## src/rtl/stimulus_response_sequencer.sv

```systemverilog
// Exhaustive pattern sequencer: drives every N value to a DUT, lets each settle,
// captures the response bit and compares it against a golden vector.
module stimulus_response_sequencer #(
    parameter int N_WIDTH       = 2,
    parameter int SETTLE_CYCLES = 1
) (
    input  logic                      CK,
    input  logic                      reset,
    input  logic                      start,
    input  logic [(2**N_WIDTH)-1:0]   golden,
    input  logic                      output_single,
    output logic [N_WIDTH-1:0]        N,
    output logic                      busy,
    output logic                      done,
    output logic [(2**N_WIDTH)-1:0]   resp_vec,
    output logic                      mismatch,
    output logic [N_WIDTH:0]          mismatch_cnt
);

    localparam int P = 2 ** N_WIDTH;
    localparam logic [N_WIDTH-1:0] IDX_LAST  = N_WIDTH'(P - 1);
    localparam logic [N_WIDTH:0]   CNT_MAX   = (N_WIDTH + 1)'(P);
    localparam logic [3:0]         SETTLE_LAST = 4'(SETTLE_CYCLES - 1);

    typedef enum logic [1:0] {
        IDLE,
        SETTLE,
        CAPTURE,
        DONE
    } state_t;

    state_t               state_q, state_d;
    logic [N_WIDTH-1:0]   idx_q, idx_d;
    logic [N_WIDTH-1:0]   n_q, n_d;
    logic [3:0]           settle_q, settle_d;
    logic                 busy_q, busy_d;
    logic                 done_q, done_d;
    logic [P-1:0]         resp_q, resp_d;
    logic                 mm_q, mm_d;
    logic [N_WIDTH:0]     mmc_q, mmc_d;

    // N carries the pattern value bit-reversed: N[0] is the pattern MSB.
    function automatic logic [N_WIDTH-1:0] rev_f(input logic [N_WIDTH-1:0] v);
        logic [N_WIDTH-1:0] r;
        for (int i = 0; i < N_WIDTH; i++) begin
            r[i] = v[N_WIDTH-1-i];
        end
        return r;
    endfunction

    always_comb begin
        state_d  = state_q;
        idx_d    = idx_q;
        n_d      = n_q;
        settle_d = settle_q;
        busy_d   = busy_q;
        done_d   = done_q;
        resp_d   = resp_q;
        mm_d     = mm_q;
        mmc_d    = mmc_q;
        case (state_q)
            IDLE, DONE: begin
                if (start) begin
                    state_d  = SETTLE;
                    idx_d    = '0;
                    n_d      = '0;
                    settle_d = '0;
                    busy_d   = 1'b1;
                    done_d   = 1'b0;
                    resp_d   = '0;
                    mm_d     = 1'b0;
                    mmc_d    = '0;
                end
            end
            SETTLE: begin
                if (settle_q == SETTLE_LAST) begin
                    settle_d = '0;
                    state_d  = CAPTURE;
                end else begin
                    settle_d = settle_q + 4'd1;
                end
            end
            CAPTURE: begin
                resp_d[idx_q] = output_single;
                if (output_single != golden[idx_q]) begin
                    mm_d = 1'b1;
                    if (mmc_q != CNT_MAX) begin
                        mmc_d = mmc_q + 1'b1;
                    end
                end
                if (idx_q == IDX_LAST) begin
                    state_d = DONE;
                    busy_d  = 1'b0;
                    done_d  = 1'b1;
                end else begin
                    idx_d   = idx_q + 1'b1;
                    n_d     = rev_f(idx_q + 1'b1);
                    state_d = SETTLE;
                end
            end
            default: state_d = IDLE;
        endcase
    end

    always_ff @(posedge CK) begin
        if (reset) begin
            state_q  <= IDLE;
            idx_q    <= '0;
            n_q      <= '0;
            settle_q <= '0;
            busy_q   <= 1'b0;
            done_q   <= 1'b0;
            resp_q   <= '0;
            mm_q     <= 1'b0;
            mmc_q    <= '0;
        end else begin
            state_q  <= state_d;
            idx_q    <= idx_d;
            n_q      <= n_d;
            settle_q <= settle_d;
            busy_q   <= busy_d;
            done_q   <= done_d;
            resp_q   <= resp_d;
            mm_q     <= mm_d;
            mmc_q    <= mmc_d;
        end
    end

    assign N            = n_q;
    assign busy         = busy_q;
    assign done         = done_q;
    assign resp_vec     = resp_q;
    assign mismatch     = mm_q;
    assign mismatch_cnt = mmc_q;

endmodule

```

## config.mk

```make
export PLATFORM = ihp-sg13g2
export DESIGN_NAME = stimulus_response_sequencer
export DESIGN_NICKNAME = d
export VERILOG_FILES = /design/src/rtl/stimulus_response_sequencer.sv
export SDC_FILE = /design/constraint.sdc
export NUM_CORES = 1
export LEC_CHECK = 0
export BUFFER_PORTS_ARGS = -buffer_cell sg13g2_buf_2
export CORE_MARGIN = 20
export CORE_UTILIZATION = 25
export DETAILED_ROUTE_END_ITERATION = 10
export GPL_TIMING_DRIVEN = 0
export MAX_ROUTING_LAYER = Metal4
export PLACE_DENSITY = 0.39
export SLEW_MARGIN = 20
export SYNTH_ARGS = -nofsm -noshare
export SYNTH_HDL_FRONTEND = slang
export SYNTH_SLANG_ARGS = --single-unit
```

## constraint.sdc

```tcl
create_clock -name CK -period 3.3 [get_ports CK]
set_input_delay 0.66 -clock CK [delete_from_list [all_inputs] [get_ports CK]]
set_output_delay 0.66 -clock CK [all_outputs]
set_load 0.1 [all_outputs]
```

==> impl_results.md, run 1 <==
- Critical path buffers and inverters: 1
- Area Growth Syn to Fin: 22.6%
- Crit path DAT: 750 ps
- Endpoints failing setup: 0
- DP HPWL: 2510 um
- Min cycle time layout: 1410 ps
- Skew-Pair Late Insertion Delay: 190 ps
- Req. time, crit path: 2640 ps
- Metal4 Wirelength: 30 um
- Antenna viol nets, final: 0
- Crit. End Element: output pin
- Vias/cell: 5.42
- Simple-gate area share of the yosys netlist: 26.9%
- Slowest-stage cell, CP: dfrbpq_1
- Final WL: 3210 um
- Compound-Gate Fraction of Synth Area: 8.90%
- Commonest cells in the netlist: nor2_1, dfrbpq_1, nand2_1
- Fillers: 461
- Leak: 281 nW
- RSZ-0062 raised after global routing: false
- Fmax: 0.710 GHz
- First-pass GRT wire length: 5310 um
- Max Clock Skew: 4.54 ps
- Mux contribution to synthesized area: 7.53%
- Post-CTS Setup Repair Bufs: 0
- Cell Area, Synth: 1710 um2
- Worst Hold Class: reg -> reg
- Vias in the first global route: 871
- Overall power: 469 uW
- CORE AREA: 6550 um2
- Initial Util: 26.1%
- Hold-fix buffers at CTS: 0
- Final hold vios: 0
- Pin count of the biggest net entering global routing: 9
- Via count: 802
- H-tree lvl count: 2
- Port-buffer cells: 19
- DR WL Metal3: 1420 um
- Clock sink total: 18
- Cell with the most instances after synthesis: nor2_1
- Core Util, Final: 32.0%
- CTS tree: built
- Max-Slew Margin vs Limit: 89.7%
- Status: complete, no violations
- GPL Wtd Cong: 0.614
- Worst r2r path cells: 4
- Post-synthesis cell type count: 25
- CP Depth: 1
- Area share of xor/xnor cells in the synthesized design: 2.55%
- Storage element area: 882 um2
- TritonCTS Buffers: 5
- Placed cells: 141
- Grt ovf: 0
- Fin cells: 148
- Metal2 wire length: 1760 um
- Yosys top cell area share: 51.5%
- Crit path to: N[1]
- Yosys warning count: 1
- #FFs+latches synth: 18
- Hold_sp: resp_vec[1]
- Post_cts resized: 0
- Multi-input logic area: 786 um2
- Pwr Density: 223 nW/um2
- Initial drt markers: 62
- WS Path Type: reg -> out
- Clock Path Buffers: 2
- RR Startpoint: idx_q[0]
- DR pass1 iterations: 4
- Die area: 15100 um2
- Die height: 123 um
- Share of cells above drive strength 1: 18.2%
- Largest family of logic cells by synthesized area: simple AND/OR/NAND/NOR gates
- Max-fanout violation count: 0
- Final worst path period share: 42.7%
- Syn_area_per_cell: 16.5 um2
- R2R setup slack: 2080 ps
- Fin. max-slew vios: 0
- Ys flop type: dfrbpq_1
- Peak VDD IR: 0.840 mV
- CTS clock-pin slew for the worst setup and hold paths: 40 ps
- Largest delay share family, worst path: flip-flops
- Worst Tran Pin Value: 258 ps
- Synth top area cells: dfrbpq_1, nor2_1, mux2_1
- Total I/O pin count: 20
- Cell Rows: 21
- Critical Path Fanout Max: 8
- Crit-path cells: buf_2
- Type of origin of the critical path: flip-flop
- DRC: 0
- Register area share after synthesis: 51.5%
- FF-to-FF End: mismatch_cnt[0]
- Final #Nets: 156
- GRT Total Usage: 4.49%
- Tap cells: 0
- Root Buffer: buf_4
- DR WL/cell: 21.7 um
- Die width: 123 um
- Post-Syn Instances: 104
- Crit path from: idx_q[0]
- Number of diodes: 0
- Synth area leader: dfrbpq_1
- Crit-path max cell delay: 290 ps
- Setup_tns: 0 ps
- # Max-Cap Violations: 0
- Antenna violations before repair: 0
[worst min-delay path by stage]
stage / to / slack (ps) / depth (start not counted)
global route: done / 320 / 2
global placement: mismatch / 290 / 2
floorplan: settle_q[3] / 310 / 2
CTS: resp_vec[1] / 300 / 2
finish: resp_vec[1] / 290 / 2
detailed placement: resp_vec[1] / 290 / 2
[power breakdown]
part / switching [mW] / internal (mW)
Clock: 0.0538 / 0.0575
Sequential: 0.00478 / 0.302
Combinational: 0.0353 / 0.0154
Total: 0.0939 / 0.375
[logic make-up (layout without fill, tap and decap cells)]
logic type / Yosys count / count (layout)
simple gates: 54 / 54
xor+xnor: 3 / 3
flops: 18 / 18
buf+inv: 6 / 33
other cells: 1 / 18
compound gates: 16 / 16
mux: 6 / 6
[flip-flops by register name, indices dropped and copies added (netlist names)]
register / cells
settle_q: 4
mismatch_cnt: 3
mismatch: 1
busy: 1
idx_q: 1
N: 1
state_q: 2
resp_vec: 4
done: 1
[metrics by stage]
step / setup WS (ps) / cell area [um2] / hold WS, ps
2_1_floorplan: 1850 / 1830 / 310
3_3_place_gp: 1720 / 2010 / 286
3_5_place_dp: 1730 / 2010 / 285
4_1_cts: 1870 / 2100 / 297
5_1_grt: 1850 / 2100 / 323
6_report: 1890 / 2100 / 291
[cells in the final DEF, fill, tap and decap left out]
cell	instances
nand2_1	11
nor2_1	19
dfrbpq_1	18
nand4_1	2
tiehi	18
a22oi_1	2
nor2b_1	3
nor3_1	3
buf_2	19
buf_4	5
inv_2	1
mux2_1	5
a21o_1	1
nor4_1	2
mux4_1	1
nand3_1	5
nand2b_1	4
nor2b_2	1
buf_1	2
xor2_1	3
nor3_2	1
inv_1	6
and3_1	1
nand3b_1	1
and2_1	1
a21oi_1	6
o21ai_1	7
[cell type report]
class	instances	area share (%)
sequential	18	42.0
multi-input combinational	79	37.5
timing repair buffer	20	8.56
tie	18	6.23
clock buffer	5	3.46
inverter	5	1.38
clock inverter	2	0.519
buffer	1	0.346
[metal layers]
metal | global-route usage, % | part of all wire [%] | vias to the layer above
Metal1 | - | - | 439
Metal2 | 8.28 | 55 | 360
Metal3 | 4.93 | 44 | 3
Metal4 | 0.0927 | 0.93 | 0
Metal5 | - | 0 | -
Power figures use the tool's default switching activity.
==> run 2: changes to the inputs <==
==> constraint.sdc (replaced) <==
create_clock -name CK -period 1.4 [get_ports CK]
set_input_delay 0.28 -clock CK [delete_from_list [all_inputs] [get_ports CK]]
set_output_delay 0.28 -clock CK [all_outputs]
set_load 0.1 [all_outputs]
==> run 2 against run 1 <==
Effect of this change:
- critical path depth up 3
- critical endpoint is now mismatch_cnt[0]
- wire length up 2.6%
- worst hold slack about the same
- clock skew about the same
- flip-flop and latch count unchanged
- non-clock buffer count unchanged
- core utilization about the same
- register-to-register slack worse by 1800 ps
- highest routed layer unchanged
- sequential power up 140%
==> impl_results.md, run 2 (synthesized netlist as in run 1, its figures left out) <==
- Net Sw Power: 222 uW
- DP HPWL: 2610 um
- Total I/O pin count: 20
- Tap cells: 0
- Via count: 798
- Die area: 15100 um2
- Worst Tran Pin Value: 271 ps
- Pwr Density: 527 nW/um2
- Leak: 280 nW
- Switch share: 20.1%
- Crit path DAT: 1240 ps
- Fin. max-slew vios: 0
- H-tree lvl count: 2
- Pin count of the biggest net entering global routing: 9
- Clock sink total: 18
- Max-fanout violation count: 0
- Vias in the first global route: 844
- Fmax: 0.858 GHz
- Final worst path period share: 83.3%
- Number of diodes: 0
- Max Clock Skew: 4.82 ps
- DR WL/cell: 22.3 um
- Port-buffer cells: 19
- Metal4 Wirelength: 30 um
- Power share of the combinational group: 10.8%
- First-pass GRT wire length: 5290 um
- Post_cts resized: 0
- Antenna viol nets, final: 0
- Cell Rows: 21
- DRC: 0
- Hold-fix buffers at CTS: 0
- # Max-Cap Violations: 0
- CTS clock-pin slew for the worst setup and hold paths: 40 ps
- Root Buffer: buf_4
- Setup_tns: 0 ps
- Grt ovf: 0
- Initial Util: 26.1%
- Endpoints failing setup: 0
- Initial drt markers: 34
- DR WL Metal3: 1500 um
- Crit. End Element: flip-flop
- Die height: 123 um
- Skew-Pair Late Insertion Delay: 190 ps
- Req. time, crit path: 1480 ps
- WHS: 292 ps
- GRT Total Usage: 4.48%
- WS Path Type: reg -> reg
- Share of cells above drive strength 1: 18.9%
- Clk pwr share: 23.8%
- GPL Wtd Cong: 0.618
- Final WL: 3300 um
- Antenna violations before repair: 0
- Vias/cell: 5.39
- Status: complete, no violations
- Die width: 123 um
- Post-CTS Setup Repair Bufs: 0
- Peak VDD IR: 6.47 mV
- CTS tree: built
- Worst Hold Class: reg -> reg
- Metal2 wire length: 1770 um
- Final hold vios: 0
- Final #Nets: 156
- DR pass1 iterations: 4
- Max-Slew Margin vs Limit: 89.2%
- Sequential share of power: 65.4%
- Critical Path Fanout Max: 8
- Int Pwr: 884 uW
- TritonCTS Buffers: 5
- CORE AREA: 6550 um2
- Clock Path Buffers: 2
- RSZ-0062 raised after global routing: false
- Most frequent cells in the layout: nor2_1, buf_2, tiehi
- Area Growth Syn to Fin: 22.7%
- Min cycle time layout: 1170 ps
- Type of origin of the critical path: flip-flop
run 2: layer usage:
| layer | part of all wire, % | up-vias | global-route usage [%] |
|---|---|---|---|
| Metal1 | - | 442 | - |
| Metal2 | 54 | 350 | 7.91 |
| Metal5 | 0 | - | - |
| Metal4 | 0.91 | 0 | 0 |
| Metal3 | 46 | 6 | 5.26 |
run 2: per-stage QoR:
stage | power [mW] | setup WS (ps) | area (um2) | cells | utilization (%)
after floorplan | 0.819 | 100 | 1840 | 121 | -
after global placement | 0.851 | 197 | 2010 | 140 | 30.6
after detailed placement | 0.852 | 191 | 2020 | 141 | 30.8
after CTS | 1.12 | 234 | 2100 | 148 | 32.0
after global routing | 1.15 | 151 | 2100 | 148 | 32.0
final | 1.11 | 234 | 2100 | 148 | 32.0
run 2: worst paths after layout:
| check | from | endpoint | slack, ps | depth (start not counted) |
|---|---|---|---|---|
| setup / recovery | idx_q[0] | mismatch_cnt[0] | 230 | 4 |
| hold / removal | mismatch | mismatch | 290 | 2 |
| setup reg to reg | idx_q[0] | mismatch_cnt[0] | 230 | 4 |
| hold reg to reg | mismatch | mismatch | 290 | 2 |
run 2: final cells by class:
class                           instances  area, um2
Sequential cell                        18        884
Buffer                                  1       7.26
Clock buffer                            5       72.6
Timing Repair Buffer                   20        180
Fill cell                             462       4450
Multi-Input combinational cell         79        786
Tie cell                               18        131
Clock inverter                          2       10.9
Inverter                                5       29.0
run 2: critical path, stage by stage, from the launching register on:
cell,delay [ps]
dfrbpq_2,240
mux4_1,250
xor2_1,240
mux2_1,220
a21o_1,110
run 2: power by group through the flow:
| stage | Sequential (mW) | Combinational [mW] | Clock [mW] |
|---|---|---|---|
| 4_1_cts | 0.723 | 0.121 | 0.276 |
| 6_report | 0.723 | 0.120 | 0.263 |
| 3_5_place_dp | 0.731 | 0.120 | 0 |
| 3_3_place_gp | 0.732 | 0.119 | 0 |
| 2_1_floorplan | 0.762 | 0.0568 | 0 |
| 5_1_grt | 0.723 | 0.130 | 0.301 |
==> run 3: changes to the inputs <==
--- a/config.mk
+++ b/config.mk
@@ -5,6 +5,7 @@
 export SDC_FILE = /design/constraint.sdc
 export NUM_CORES = 1
 export LEC_CHECK = 0
+export ABC_AREA = 1
 export BUFFER_PORTS_ARGS = -buffer_cell sg13g2_buf_2
 export CORE_MARGIN = 20
 export CORE_UTILIZATION = 25
==> constraint.sdc (replaced) <==
create_clock -name CK -period 1.2 [get_ports CK]
set_input_delay 0.24 -clock CK [delete_from_list [all_inputs] [get_ports CK]]
set_output_delay 0.24 -clock CK [all_outputs]
set_load 0.1 [all_outputs]
==> run 3 against run 2 <==
Effect of this change:
- clock-buffer cell count increased by 1
- register-to-register slack worse by 160 ps
- combinational power up 120%
- wire length is 3.3% higher
- sequential power grew 21%
- clock power grew 25%
- non-clock buffer count is 3 higher
- largest power group unchanged
- final cell count increased by 16%
- first-iteration DRC count rose by 100%
- total power increased by 32%
- core utilization up 0.78 points
==> impl_results.md, run 3 <==
- Clock sink total: 18
- # Max-Cap Violations: 0
- Crit. End Element: flip-flop
- Vias in the first global route: 945
- Status: complete, no violations
- Post-Syn Instances: 124
- Type of origin of the critical path: flip-flop
- Req. time, crit path: 1280 ps
- Simple-gate area share of the yosys netlist: 29.8%
- Max Clock Skew: 2.85 ps
- Pwr Density: 675 nW/um2
- Cell with the most instances after synthesis: nor2_1
- Antenna violations before repair: 0
- Register area share after synthesis: 50.6%
- CTS clock-pin slew for the worst setup and hold paths: 40 ps
- Setup_tns: 0 ps
- Clock Path Buffers: 2
- Mux contribution to synthesized area: 0%
- Most frequent cells in the layout: nor2_1, nand2_1, buf_2
- Final #Nets: 179
- Share of cells above drive strength 1: 18.0%
- #FFs+latches synth: 18
- Final setup margin: 78.1 ps
- WHS: 232 ps
- DRC: 0
- Cell Rows: 21
- Crit-path cells: inv_4 -> nor2_2 -> buf_1 -> nand2_1 -> nor3_1 -> nor2b_2 -> nand3_1 -> nand2b_1 -> nor2b_1
- Vias/cell: 4.99
- Worst Hold Class: in -> reg
- Initial drt markers: 69
- Peak VDD IR: 2.34 mV
- Crit-path max cell delay: 210 ps
- Post-Place Worst Slack: -24.7 ps
- GRT Total Usage: 4.65%
- Die width: 124 um
- Yosys warning count: 1
- Metal2 wire length: 1900 um
- Via count: 858
- DP HPWL: 2660 um
- Endpoints failing setup: 0
- Die height: 124 um
- DR WL/cell: 19.8 um
- Slowest-stage cell, CP: dfrbpq_1
- Design area: 2160 um2
- Tap cells: 0
- Compound-Gate Fraction of Synth Area: 12.6%
- Post-synthesis cell type count: 20
- Min cycle time layout: 1120 ps
- Yosys top cell area share: 50.6%
- Final hold vios: 0
- DR WL Metal3: 1490 um
- Number of diodes: 0
- Largest family of logic cells by synthesized area: simple AND/OR/NAND/NOR gates
- Synth top area cells: dfrbpq_1, nor2_1, nand2_1
- Crit path DAT: 1210 ps
- Skew-Pair Late Insertion Delay: 190 ps
- CTS tree: built
- Leak: 275 nW
- Final worst path period share: 93.5%
- Antenna viol nets, final: 0
- Area share of xor/xnor cells in the synthesized design: 0%
- Fmax: 0.891 GHz
- Ys flop type: dfrbpq_1
- Total I/O pin count: 20
- H-tree lvl count: 2
- Commonest cells in the netlist: nor2_1, nand2_1, dfrbpq_1
- Max-Slew Margin vs Limit: 91.3%
- DR pass1 iterations: 4
- Area Growth Syn to Fin: 24.0%
- Placed Area: 2040 um2
- Port-buffer cells: 18
- Root Buffer: buf_4
- Worst Tran Pin Value: 218 ps
- Initial Util: 26.5%
- Grt ovf: 0
- TritonCTS Buffers: 5
- WS Path Type: reg -> reg
- RSZ-0062 raised after global routing: true
- Syn_area_per_cell: 14.1 um2
- Metal4 Wirelength: 19 um
- GPL Wtd Cong: 0.602
- Final WL: 3410 um
- Synth area leader: dfrbpq_1
- Cell Area, Synth: 1740 um2
- CORE AREA: 6590 um2
- Fin. max-slew vios: 0
- Core Util, Final: 32.8%
- Pin count of the biggest net entering global routing: 9
- Most common cell after layout, fill and taps aside: nor2_1
- Critical Path Fanout Max: 7
- Die area: 15300 um2
- First-pass GRT wire length: 5500 um
- Max-fanout violation count: 0
[run 3: changes by cell type after synthesis, moves of 2 or more]
cell	before	now
nor2_1	19	22
nand2b_1	4	1
inv_4	0	2
nor4_1	2	0
a21oi_1	6	9
inv_1	4	16
nand2_1	11	20
mux2_1	5	0
nand3_1	5	9
a22oi_1	2	4
xor2_1	3	0
[run 3: worst max-delay path, delay by kind of cell, from the launching register on]
family | cells | cell delay [ps]
simple gates | 7 | 600
buf+inv | 2 | 210
flops | 1 | 210
[run 3: through the flow]
step           std cells  total power, mW
2_1_floorplan        141             1.08
3_3_place_gp         159             1.14
3_5_place_dp         160             1.14
4_1_cts              170             1.47
5_1_grt              172             1.53
6_report             172             1.46
[run 3: power by group]
part	internal, mW	switching [mW]
Clock	0.168	0.160
Sequential	0.853	0.0184
Combinational	0.0706	0.190
Total	1.09	0.369
[run 3: final timing paths]
| check | startpoint | endpoint | slack (ps) | cells past startpoint |
|---|---|---|---|---|
| worst max-delay path | state_q[1] | mismatch_cnt[1] | 80 | 9 |
| worst min-delay path | reset | settle_q[1] | 230 | 2 |
| worst max register to register | state_q[1] | mismatch_cnt[1] | 80 | 9 |
| worst min register to register | mismatch | mismatch | 290 | 2 |
[run 3: layout make-up]
type / count / area (um2)
buffer: 1 / 7.26
clock buffer: 6 / 79.8
clock inverter: 2 / 10.9
fill: 481 / 4430
inverter: 18 / 109
multi-input combinational: 86 / 738
sequential: 18 / 885
tie: 18 / 131
timing repair buffer: 23 / 201
[run 3: timing repair]
action / 4_1_cts / 5_1_grt
setup buffers: 2 / 2
pin swaps: 1 / 1
endpoints found under the hold margin: 0 / 0
hold buffers: 0 / 0
gates resized for setup: 0 / 0
endpoints found under the setup margin: 6 / 8
[run 3: kinds of logic after synthesis]
| group | Yosys count |
|---|---|
| flip-flops | 18 |
| buffers and inverters | 19 |
| AND/OR/NAND/NOR | 64 |
| other | 1 |
| AO/OA/AOI/OAI | 22 |
[run 3: per-layer routing]
| metal | up-vias | track usage (%) | share of wire [%] |
|---|---|---|---|
| Metal2 | 359 | 8.32 | 56 |
| Metal3 | 6 | 5.38 | 44 |
| Metal4 | 0 | 0 | 0.56 |
| Metal1 | 493 | - | - |
| Metal5 | - | - | 0 |
